===== config.mk =====
export PLATFORM = ihp-sg13g2
export DESIGN_NAME = cc_pattern_driver
export DESIGN_NICKNAME = d
export VERILOG_FILES = /design/src/rtl/cc_pattern_driver.sv
export SDC_FILE = /design/constraint.sdc
export NUM_CORES = 1
export LEC_CHECK = 0
export BUFFER_PORTS_ARGS = -buffer_cell sg13g2_buf_2
export CORE_ASPECT_RATIO = 1.5
export CORE_MARGIN = 20
export CORE_UTILIZATION = 30
export DETAILED_ROUTE_END_ITERATION = 7
export GPL_TIMING_DRIVEN = 0
export PLACE_DENSITY = 0.59
export SLEW_MARGIN = 0
export SYNTH_ARGS = -nofsm -noshare
export SYNTH_HDL_FRONTEND = slang
export SYNTH_SLANG_ARGS = --single-unit

===== constraint.sdc =====
create_clock -name clk -period 4.5 [get_ports clk]
set_input_delay 0.45 -clock clk [delete_from_list [all_inputs] [get_ports clk]]
set_output_delay 0.45 -clock clk [all_outputs]
set_load 0.03 [all_outputs]

===== src/rtl/cc_pattern_driver.sv =====
// Candy-board transmit driver: serialises one stored game onto in_valid_1/in_valid_2 and reports the engine's reply.
// Optional macro CC_DRV_SCORE_CHECK_EN adds an expected-score register and the score_mismatch flag.
module cc_pattern_driver #(
    parameter int BOARD_CELLS = 36,
    parameter int NUM_STRIPES = 4,
    parameter int MAX_ACTIONS = 10,
    parameter int GAP_CYCLES  = 1,
    parameter int TIMEOUT     = 1023
) (
    input  logic       clk,
    input  logic       rst,
    input  logic       cfg_we,
    input  logic [1:0] cfg_sel,
    input  logic [5:0] cfg_addr,
    input  logic [8:0] cfg_wdata,
    input  logic [3:0] act_count,
    input  logic       start,
    output logic       busy,
    output logic       done,
    output logic [6:0] score,
    output logic       timeout_err,
    output logic       score_mismatch,
    output logic       in_valid_1,
    output logic       in_valid_2,
    output logic [2:0] in_color,
    output logic       in_stripe,
    output logic [1:0] in_action,
    output logic [5:0] in_starting_pos,
    input  logic       out_valid,
    input  logic [6:0] out_score
);

    localparam int SW = (NUM_STRIPES > 1) ? $clog2(NUM_STRIPES) : 1;
    localparam int AW = (MAX_ACTIONS > 1) ? $clog2(MAX_ACTIONS) : 1;

    localparam logic [2:0] S_IDLE  = 3'd0;
    localparam logic [2:0] S_BOARD = 3'd1;
    localparam logic [2:0] S_GAP   = 3'd2;
    localparam logic [2:0] S_ACT   = 3'd3;
    localparam logic [2:0] S_WAIT  = 3'd4;
    localparam logic [2:0] S_DONE  = 3'd5;

    logic [2:0] color_q  [BOARD_CELLS];
    logic [6:0] stripe_q [NUM_STRIPES];
    logic [7:0] action_q [MAX_ACTIONS];

    logic [2:0] state_q, state_d;
    logic [9:0] cnt_q, cnt_d;
    logic [3:0] n_q, n_d;
    logic [6:0] score_q, score_d;
    logic       terr_q, terr_d;
    logic       cfg_open;
    logic [3:0] n_clamped;

    assign cfg_open  = (state_q == S_IDLE) || (state_q == S_DONE);
    assign n_clamped = (act_count == 4'd0) ? 4'd1 :
                       (act_count > 4'(MAX_ACTIONS)) ? 4'(MAX_ACTIONS) : act_count;

`ifdef CC_DRV_SCORE_CHECK_EN
    logic [6:0] exp_q;
    logic       mm_q, mm_d;
`endif

    // Configuration stores; writes only land while no game is in flight.
    always_ff @(posedge clk) begin
        if (rst) begin
            for (int i = 0; i < BOARD_CELLS; i++) color_q[i] <= '0;
            for (int i = 0; i < NUM_STRIPES; i++) stripe_q[i] <= '0;
            for (int i = 0; i < MAX_ACTIONS; i++) action_q[i] <= '0;
`ifdef CC_DRV_SCORE_CHECK_EN
            exp_q <= '0;
`endif
        end else if (cfg_we && cfg_open) begin
            case (cfg_sel)
                2'd0: if (cfg_addr < 6'(BOARD_CELLS)) color_q[cfg_addr] <= cfg_wdata[2:0];
                2'd1: if (cfg_addr < 6'(NUM_STRIPES)) stripe_q[cfg_addr[SW-1:0]] <= cfg_wdata[6:0];
                2'd2: if (cfg_addr < 6'(MAX_ACTIONS))
                          action_q[cfg_addr[AW-1:0]] <= {cfg_wdata[8:7], cfg_wdata[5:0]};
`ifdef CC_DRV_SCORE_CHECK_EN
                2'd3: exp_q <= cfg_wdata[6:0];
`endif
                default: ;
            endcase
        end
    end

    always_comb begin
        state_d = state_q;
        cnt_d   = cnt_q;
        n_d     = n_q;
        score_d = score_q;
        terr_d  = terr_q;
`ifdef CC_DRV_SCORE_CHECK_EN
        mm_d    = mm_q;
`endif
        case (state_q)
            S_IDLE: if (start) begin
                state_d = S_BOARD;
                cnt_d   = '0;
                n_d     = n_clamped;
                score_d = '0;
                terr_d  = 1'b0;
`ifdef CC_DRV_SCORE_CHECK_EN
                mm_d    = 1'b0;
`endif
            end
            S_BOARD: if (cnt_q == 10'(BOARD_CELLS - 1)) begin
                state_d = S_GAP;
                cnt_d   = '0;
            end else cnt_d = cnt_q + 10'd1;
            S_GAP: if (cnt_q == 10'(GAP_CYCLES - 1)) begin
                state_d = S_ACT;
                cnt_d   = '0;
            end else cnt_d = cnt_q + 10'd1;
            S_ACT: if (cnt_q == {6'd0, n_q} - 10'd1) begin
                state_d = S_WAIT;
                cnt_d   = '0;
            end else cnt_d = cnt_q + 10'd1;
            // A reply on the last permitted cycle still wins over the timeout.
            S_WAIT: if (out_valid) begin
                state_d = S_DONE;
                score_d = out_score;
`ifdef CC_DRV_SCORE_CHECK_EN
                mm_d    = (out_score != exp_q);
`endif
            end else if (cnt_q == 10'(TIMEOUT - 1)) begin
                state_d = S_DONE;
                score_d = '0;
                terr_d  = 1'b1;
`ifdef CC_DRV_SCORE_CHECK_EN
                mm_d    = 1'b1;
`endif
            end else cnt_d = cnt_q + 10'd1;
            S_DONE: begin
                state_d = S_IDLE;
                cnt_d   = '0;
            end
            default: state_d = S_IDLE;
        endcase
    end

    always_ff @(posedge clk) begin
        if (rst) begin
            state_q <= S_IDLE;
            cnt_q   <= '0;
            n_q     <= '0;
            score_q <= '0;
            terr_q  <= 1'b0;
`ifdef CC_DRV_SCORE_CHECK_EN
            mm_q    <= 1'b0;
`endif
        end else begin
            state_q <= state_d;
            cnt_q   <= cnt_d;
            n_q     <= n_d;
            score_q <= score_d;
            terr_q  <= terr_d;
`ifdef CC_DRV_SCORE_CHECK_EN
            mm_q    <= mm_d;
`endif
        end
    end

    // Protocol outputs decode straight from state so nothing stale leaks outside a phase.
    always_comb begin
        in_valid_1      = 1'b0;
        in_valid_2      = 1'b0;
        in_color        = '0;
        in_stripe       = 1'b0;
        in_action       = '0;
        in_starting_pos = '0;
        case (state_q)
            S_BOARD: begin
                in_valid_1 = 1'b1;
                in_color   = color_q[cnt_q[5:0]];
                if (cnt_q < 10'(NUM_STRIPES)) begin
                    in_stripe       = stripe_q[cnt_q[SW-1:0]][6];
                    in_starting_pos = stripe_q[cnt_q[SW-1:0]][5:0];
                end
            end
            S_ACT: begin
                in_valid_2      = 1'b1;
                in_action       = action_q[cnt_q[AW-1:0]][7:6];
                in_starting_pos = action_q[cnt_q[AW-1:0]][5:0];
            end
            default: ;
        endcase
    end

    assign busy        = (state_q != S_IDLE) && (state_q != S_DONE);
    assign done        = (state_q == S_DONE);
    assign score       = score_q;
    assign timeout_err = terr_q;
`ifdef CC_DRV_SCORE_CHECK_EN
    assign score_mismatch = mm_q;
`else
    assign score_mismatch = 1'b0;
`endif

endmodule


==> impl_metrics.toml, run 1 <==
[sta]
rsz0062_at_grt = "false"
max_freq_ghz = 0.3158
fin_tns_setup_ps = 0
layout_min_cycle_time_ps = 3167
skew_ps = 5.562
hold_viol = 0
maxSlewHeadroom = 0.7265
period_share = 0.7038
setup_violations = 0
finalMaxSlewViolations = 0
drv_fanout = 0
tightest_slew_ps = 685.7

[placed_design]
place_congestion = 0.4583
dpl_cell_area_um2 = 26800
port-buffer-count = 44
dp_hpwl_um = 44760

[global_routing]
grt_use_metal4 = 0.003192
antenna_found_initial = 0
busiest_layer = "Metal2"
grt_max_degree = 9
grt_overflow = 0
grt_usage = 0.07069
grt_pass1_vias = 10416
grt_first_pass_wirelength_um = 82010
use_metal2 = 0.1933
use_metal3 = 0.09670

[clock_tree]
numCtsBuffers = 40
postCtsSetupBuffers = 0
cts_resized = 0
cts_hold_buffers = 0
h-tree-depth = 3
clockRootBuffer = "buf_16"
insertion_delay_ps = 270
cts.path.max_buffers = 3
cts.sinks = 247
cts_tree = "built"
clk_pin_slew_worst_paths_ps = 20

[synthesis]
synth_most_common_cell = "dfrbpq_1"
synth-simple-area-share = 0.1925
synth_comb_area_leader = "multiplexers"
synth-xor-area-share = 0.004832
synthCells = 1252
ys_seq_area_frac = 0.5036
synth_area_leaders = "dfrbpq_1, mux2_1, mux4_1"
synth_top_area_frac = 0.5036
synth_top_area_cell = "dfrbpq_1"
synth.distinct_cells = 37
ys_seq_elements = 247
synthesis.area_um2 = 24030
synth_common_cells = "dfrbpq_1, mux2_1, nor2b_1, nand2_1, o21ai_1"
syn_area_per_cell_um2 = 19.19
synthMuxAreaShare = 0.1928
yosysWarnings = 5
synth-compound-area-share = 0.06287
ys.flop_type = "dfrbpq_1"

[worst_setup_path]
cp-end-kind = "output port"
start_kind = "register"
cp_cell_sequence = "buf_1, buf_2, buf_1, buf_2, buf_1, buf_2, buf_1, a21oi_1, nor4_1, a221oi_1, nor2_1, buf_2"
critPathKind = "register to output port"
path_max_fanout = 8
worst_path_largest_cell_delay_ps = 370
arrival_ps = 2720
crit_required_ps = 4050
critPathSlowestCell = "buf_1"

[finish]
diodes = 0
drive_gt1_frac = 0.1004
nNetsFinal = 1697
stdcell_area_um2 = 28660
area_growth_pct = 19.27

[route]
vias_per_cell = 6.178
drt-total-wl_um = 56470
firstDrtPassIters = 4
drt_first_iter_violations = 780
remaining_drc_errors = 0
routedWlPerCell_um = 33.93
via_count = 10280
antenna_left = 0

[status]
status = "completed"

[die]
dieArea_um2 = 104800
die_w_um = 271.1
ios = 58
core-area_um2 = 78550
tap_cells = 0
start_util = 0.3059
dieHeight_um = 386.6
row_count = 90

[flow_run]
max_cap_violations = 0

[hold_path]
hold_path.class = "register to register"

[power_and_ir_drop]
power.density_nw_per_um2 = 190.2
ir_worst_vdd_mv = 3.536
leakage_nw = 3259
-- flip-flops by register name (all words and copies together), names as in the netlist, named ones only --
| register | cells |
|---|---|
| state_q | 3 |
| n_q | 4 |
| color_q | 108 |
| score | 7 |
| timeout_err | 1 |
| stripe_q | 28 |
| cnt_q | 10 |
| action_q | 80 |
-- where the power goes --
group | total (mW) | internal, mW | switching [mW]
clock | 2.02 | 1.33 | 0.689
sequential | 3.00 | 2.99 | 0.00511
combinational | 0.434 | 0.194 | 0.239
total | 5.45 | 4.52 | 0.933
-- layer usage --
metal   vias up  routed length [um]
Metal2     4870               32230
Metal5        -                   0
Metal3      268               21920
Metal1     5142                   -
Metal4        0                2319
-- critical path: cells and delay by family (launching register included) --
| family | cells | cell delay [ps] |
|---|---|---|
| flops | 1 | 170 |
| compound gates | 2 | 250 |
| buf+inv | 8 | 1790 |
| simple gates | 2 | 230 |
-- cell type report --
type	count	area (um2)
Inverter	15	83.46
Timing Repair Buffer	124	979.8
Clock buffer	41	1860
Multi-Input combinational cell	876	10880
Buffer	112	947.1
Fill cell	4916	49890
Clock inverter	1	5.443
Sequential cell	247	12100
Tie cell	248	1800
-- placed cells by master, fill, tap and decap left out, types with 7 or more instances in the layout --
| master | netlist | layout |
|---|---|---|
| nor2b_1 | 130 | 130 |
| nand2b_2 | 12 | 12 |
| inv_1 | 14 | 15 |
| nor2_1 | 39 | 39 |
| nand4_1 | 7 | 7 |
| o21ai_1 | 111 | 111 |
| nand2b_1 | 95 | 95 |
| or2_1 | 7 | 7 |
| mux2_1 | 144 | 144 |
| nand2_2 | 9 | 9 |
| buf_2 | 30 | 74 |
| tiehi | 1 | 247 |
| or3_1 | 8 | 8 |
| nor3_2 | 7 | 7 |
| buf_16 | 0 | 41 |
| and2_1 | 14 | 14 |
| nand2_1 | 126 | 126 |
| mux4_1 | 53 | 53 |
| a22oi_1 | 16 | 16 |
| buf_1 | 76 | 156 |
| nor2_2 | 12 | 12 |
| a21oi_1 | 24 | 24 |
| nand3_1 | 11 | 11 |
| nor3_1 | 15 | 15 |
| nor4_1 | 7 | 7 |
| dfrbpq_1 | 247 | 247 |
-- worst paths after layout --
path / from / end / slack, ps / cells after the start
worst max register to register: state_q[2]$_SDFFE_PP0P_ / action_q[3][6]$_SDFFCE_PN0P_ / 2210 / 11
worst min register to register: stripe_q[0][4]$_SDFFCE_PN0P_ / stripe_q[0][4]$_SDFFCE_PN0P_ / 300 / 2
worst max-delay path: register / in_color[0] / 1330 / 12
worst min-delay path: stripe_q[0][4]$_SDFFCE_PN0P_ / stripe_q[0][4]$_SDFFCE_PN0P_ / 300 / 2
-- stage by stage --
stage	utilization	cells	power [mW]	setup slack (ps)	hold slack [ps]
floorplan	-	1498	3.319	2623	277.2
global placement	0.3337	1542	3.430	2016	283.6
detailed placement	0.3411	1622	3.452	1614	284.8
CTS	0.3649	1664	5.459	1254	291.3
global route	0.3649	1664	5.574	1106	303.6
finish	0.3649	1664	5.453	1333	296.9
-- cell families after synthesis --
logic type	Yosys count
DFF	247
other	2
buffers and inverters	127
AOI/OAI and AO/OA	159
and+or+nand+nor	512
xor gates and xnor gates	8
muxes	197
Power figures use the tool's default switching activity.
==> inputs of run 2 (changes only) <==
==> constraint.sdc (replaced) <==
create_clock -name clk -period 3.07 [get_ports clk]
set_input_delay 0.307 -clock clk [delete_from_list [all_inputs] [get_ports clk]]
set_output_delay 0.307 -clock clk [all_outputs]
set_load 0.03 [all_outputs]
==> run 2 against run 1 <==
Compared with the run above: clock-buffer cell count unchanged; clock power up 47%; routed wire length about the same; critical path depth down 2; critical endpoint is now in_color[2]; die area unchanged; global-route usage about the same.
==> impl_metrics.toml, run 2 (same netlist as run 1, synthesis figures left out) <==
[placed_design]
dp_hpwl_um = 44760
place_congestion = 0.4583
port-buffer-count = 44
dpl_cell_area_um2 = 26800

[die]
dieHeight_um = 386.6
tap_cells = 0
start_util = 0.3059
ios = 58
die_w_um = 271.1
dieArea_um2 = 104800
core-area_um2 = 78550
row_count = 90

[finish]
stdcell_area_um2 = 28670
top_register = "color_q"
nNetsFinal = 1697
drive_gt1_frac = 0.1028
fill_cells = 4919
seq_area_um2 = 12100
area_growth_pct = 19.30
reg_top3 = "color_q (108), action_q (80), stripe_q (28)"
diodes = 0
final_cell_mix = "dfrbpq_1, tiehi, buf_1"
multi_input_area_um2 = 10880
largest_reg_flops = 108

[power_and_ir_drop]
total_power_mw = 7.991
leakage_nw = 3258
power.density_nw_per_um2 = 278.7
ir_worst_vdd_mv = 5.185

[route]
wl_metal3_um = 21840
wl_metal2_um = 31910
antenna_left = 0
firstDrtPassIters = 5
vias_per_cell = 6.157
remaining_drc_errors = 0
wl_metal4_um = 2674
drt_first_iter_violations = 761
via_count = 10246
drt-total-wl_um = 56420
routedWlPerCell_um = 33.91

[worst_setup_path]
crit_top_cell = "buf_1"
cp-end-kind = "output port"
arrival_ps = 2550
start_kind = "register"
critPathSlowestCell = "buf_1"
crit_required_ps = 2760
path_delay_family = "buffers and inverters"
critPathKind = "register to output port"
cp_cell_sequence = "buf_1, buf_2, buf_1, buf_1, buf_1, mux4_1, mux4_1, a21oi_1, nor2_1, buf_2"
worst_path_largest_cell_delay_ps = 360
path_max_fanout = 8
path_buf_inv = 6

[global_routing]
grt_overflow = 0
grt_usage = 0.07070
grt_first_pass_wirelength_um = 82020
antenna_found_initial = 0
grt_max_degree = 9
grt_pass1_vias = 10417

[sta]
setup_violations = 0
tightest_slew_ps = 671.0
max_freq_ghz = 0.3503
layout_min_cycle_time_ps = 2855
maxSlewHeadroom = 0.7324
drv_fanout = 0
period_share = 0.9300
skew_ps = 5.293
rsz0062_at_grt = "false"
hold_viol = 0
fin_tns_setup_ps = 0
finalMaxSlewViolations = 0

[clock_tree]
cts.path.max_buffers = 3
clockRootBuffer = "buf_16"
h-tree-depth = 3
cts_hold_buffers = 0
cts_tree = "built"
numCtsBuffers = 40
insertion_delay_ps = 270
cts.sinks = 247
clk_pin_slew_worst_paths_ps = 20
postCtsSetupBuffers = 0

[hold_path]
hold_path.class = "primary input to register"

[flow_run]
max_cap_violations = 0

[status]
status = "completed"
-- run 2: changes by cell type in the layout (fill, tap and decap cells not counted) --
cell,before,now
buf_1,156,152
buf_2,74,78
-- run 2: power breakdown --
group | internal [mW] | switching, mW | total (mW)
Clock | 1.94 | 1.01 | 2.96
Combinational | 0.285 | 0.348 | 0.633
Sequential | 4.39 | 0.00748 | 4.40
-- run 2: worst paths after layout --
| path | start | end | slack [ps] | cells after the start |
|---|---|---|---|---|
| max | register | in_color[2] | 210 | 10 |
| min | cfg_wdata[6] | stripe_q[0][6]$_SDFFCE_PN0P_ | 230 | 3 |
| max reg2reg | state_q[2]$_SDFFE_PP0P_ | action_q[3][6]$_SDFFCE_PN0P_ | 800 | 11 |
| min reg2reg | timeout_err$_SDFFE_PP0P_ | timeout_err$_SDFFE_PP0P_ | 300 | 2 |
-- run 2: through the flow --
stage	util	cells	hold slack, ps	worst slack (ps)
after floorplan	-	1498	277.2	1336
after global routing	0.3650	1664	160.6	6.349
after detailed placement	0.3411	1622	284.8	326.7
after CTS	0.3649	1664	175.7	71.89
final	0.3650	1664	225.5	215.0
after global placement	0.3337	1542	283.6	729.3
-- run 2: area by class of cell --
type | count | area share
Buffer | 112 | 0.03304
Tie cell | 248 | 0.06278
Clock inverter | 1 | 0.0001899
Timing Repair Buffer | 124 | 0.03443
Inverter | 15 | 0.002911
Clock buffer | 41 | 0.06487
Sequential cell | 247 | 0.4221
Multi-Input combinational cell | 876 | 0.3797
-- run 2: worst reg2reg max path: stages (launching register included) --
cell	delay [ps]
dfrbpq_1	190
xor2_1	130
or2_1	130
buf_1	110
or3_1	170
buf_4	80
buf_1	240
nor4_2	540
buf_8	210
buf_1	210
nand2_2	90
o21ai_1	50
-- run 2: per-layer routing --
layer   vias to the layer above  track usage  share of wire
Metal1                     5141            -              -
Metal2                     4830       0.1933           0.57
Metal3                      275      0.09666           0.39
Metal4                        0     0.003192          0.047
Metal5                        -            0              0
-- run 2: repair_timing --
item                       4_1_cts  5_1_grt
pin swaps                        0        0
gates cloned                     0        0
setup endpoints to repair        3        2
resized for setup                2        2
==> inputs of run 3 (changes only) <==
--- a/config.mk
+++ b/config.mk
@@ -7,11 +7,12 @@
 export LEC_CHECK = 0
 export BUFFER_PORTS_ARGS = -buffer_cell sg13g2_buf_2
 export CORE_ASPECT_RATIO = 1.5
-export CORE_MARGIN = 20
+export CORE_MARGIN = 17
 export CORE_UTILIZATION = 30
 export DETAILED_ROUTE_END_ITERATION = 7
 export GPL_TIMING_DRIVEN = 0
 export PLACE_DENSITY = 0.59
+export SKIP_CTS_REPAIR_TIMING = 1
 export SLEW_MARGIN = 0
 export SYNTH_ARGS = -nofsm -noshare
 export SYNTH_HDL_FRONTEND = slang
==> run 3 against run 2 <==
Compared with the run above: combinational power hardly changed; clock-buffer cell count stayed put; cell count stayed put; largest cell class unchanged; sequential share of layout area stayed put; non-clock buffer count stayed put; critical endpoint is now in_color[1]; highest routed layer unchanged; sequential power hardly changed.
==> impl_metrics.toml, run 3 (same netlist as run 1, synthesis figures left out) <==
[die]
dieArea_um2 = 100900
core-area_um2 = 79250
start_util = 0.3032
dieHeight_um = 380.6
ios = 58
row_count = 91
tap_cells = 0
die_w_um = 265.1

[global_routing]
antenna_found_initial = 0
grt_overflow = 0
grt_usage = 0.07216
grt_first_pass_wirelength_um = 81180
grt_max_degree = 9
grt_pass1_vias = 10348

[worst_setup_path]
path_max_fanout = 8
endpoint = "in_color[1]"
start_kind = "register"
arrival_ps = 2530
worst_path_largest_cell_delay_ps = 350
cp-end-kind = "output port"
r2r_slack_ps = 840
regToRegEndpoint = "action_q[3][6]$_SDFFCE_PN0P_"
cp.depth = 10
critPathSlowestCell = "buf_1"
crit_top_cell = "buf_2"
timing.rr.start = "state_q[2]$_SDFFE_PP0P_"
r2r_cells = 11
path_delay_family = "buffers and inverters"
cp_cell_sequence = "buf_2, buf_2, buf_1, buf_2, buf_2, mux4_1, mux4_1, a221oi_1, nor3_1, buf_2"
crit_required_ps = 2760
path_buf_inv = 6
critPathKind = "register to output port"

[placed_design]
dp.cells = 1622
place_congestion = 0.4386
dpl_cell_area_um2 = 26800
dp_hpwl_um = 44640
port-buffer-count = 44

[finish]
stdcell_area_um2 = 28670
largest_reg_flops = 108
final_cell_mix = "dfrbpq_1, tiehi, buf_1"
reg_top3 = "color_q (108), action_q (80), stripe_q (28)"
top_register = "color_q"
nNetsFinal = 1697
area_growth_pct = 19.30
fill_cells = 4970
diodes = 0
layout.cells.non_filler = 1664
drive_gt1_frac = 0.1028

[sta]
rsz0062_at_grt = "false"
layout_min_cycle_time_ps = 2842
fin_tns_setup_ps = 0
skew_ps = 8.760
period_share = 0.9257
setup_violations = 0
finalMaxSlewViolations = 0
tightest_slew_ps = 745.8
holdWs_ps = 224.6
maxSlewHeadroom = 0.7026
drv_fanout = 0
max_freq_ghz = 0.3519
hold_viol = 0

[power_and_ir_drop]
pwr-share-clk = 0.370
ir_worst_vdd_mv = 5.162
switching_power_mw = 1.361
combPwrFrac = 0.079
seq_power_share = 0.551
total_power_mw = 7.983
power.density_nw_per_um2 = 278.5
switching_share = 0.1704
power.internal_mw = 6.619
leakage_nw = 3303

[clock_tree]
numCtsBuffers = 40
clockRootBuffer = "buf_16"
insertion_delay_ps = 270
clk_pin_slew_worst_paths_ps = 20
cts.path.max_buffers = 3
cts_tree = "built"
cts.sinks = 247
h-tree-depth = 3

[hold_path]
worstHoldPathCells = 3
hold_path.class = "primary input to register"

[route]
vias_per_cell = 6.194
antenna_left = 0
firstDrtPassIters = 5
via_count = 10307
remaining_drc_errors = 0
drt-total-wl_um = 56200
drt_first_iter_violations = 663
routedWlPerCell_um = 33.77

[flow_run]
max_cap_violations = 0

[status]
status = "completed"
[run 3: how the worst min path moves through the flow]
stage,start,endpoint,slack [ps]
after global routing,cfg_wdata[6],stripe_q[2][6]$_SDFFCE_PN0P_,180
after global placement,timeout_err$_SDFFE_PP0P_,timeout_err$_SDFFE_PP0P_,280
final,cfg_wdata[6],stripe_q[2][6]$_SDFFCE_PN0P_,220
after floorplan,stripe_q[0][6]$_SDFFCE_PN0P_,stripe_q[0][6]$_SDFFCE_PN0P_,280
after detailed placement,timeout_err$_SDFFE_PP0P_,timeout_err$_SDFFE_PP0P_,280
after CTS,cfg_wdata[6],stripe_q[2][6]$_SDFFCE_PN0P_,200
[run 3: cell type report]
class                           instances  area [um2]  area share
Sequential cell                       247       12100      0.4221
Multi-Input combinational cell        876       10880      0.3797
Clock buffer                           41        1860     0.06487
Tie cell                              248        1800     0.06278
Timing Repair Buffer                  124       987.0     0.03443
Buffer                                112       947.1     0.03304
Inverter                               15       83.46    0.002911
Clock inverter                          1       5.443   0.0001899
[run 3: worst register-to-register path: cells and delay by family (launching register included)]
kind | cells | stage delay, ps
AND/OR/NAND/NOR | 4 | 900
buffers and inverters | 5 | 820
flip-flops | 1 | 200
XOR/XNOR | 1 | 130
AO/OA/AOI/OAI | 1 | 40
[run 3: power by group through the flow]
stage / Clock (mW) / Sequential (mW) / Combinational [mW]
after floorplan: 0 / 4.43 / 0.436
after global placement: 0 / 4.43 / 0.593
after detailed placement: 0 / 4.43 / 0.626
after CTS: 2.96 / 4.40 / 0.628
after global routing: 3.08 / 4.40 / 0.676
final: 2.96 / 4.40 / 0.630
[run 3: routing by layer]
metal | part of all wire | GRT usage | wire, um | vias to the layer above
Metal1 | - | - | - | 5141
Metal2 | 0.57 | 0.1992 | 32090 | 4872
Metal3 | 0.38 | 0.09712 | 21410 | 294
Metal4 | 0.048 | 0.002481 | 2699 | 0
Metal5 | 0 | 0 | 0 | -
[run 3: per-stage QoR]
stage	utilization	setup WS [ps]
2_1_floorplan	-	1336
3_3_place_gp	0.3308	723.3
3_5_place_dp	0.3381	327.2
4_1_cts	0.3616	9.223
5_1_grt	0.3617	43.66
6_report	0.3617	228.1
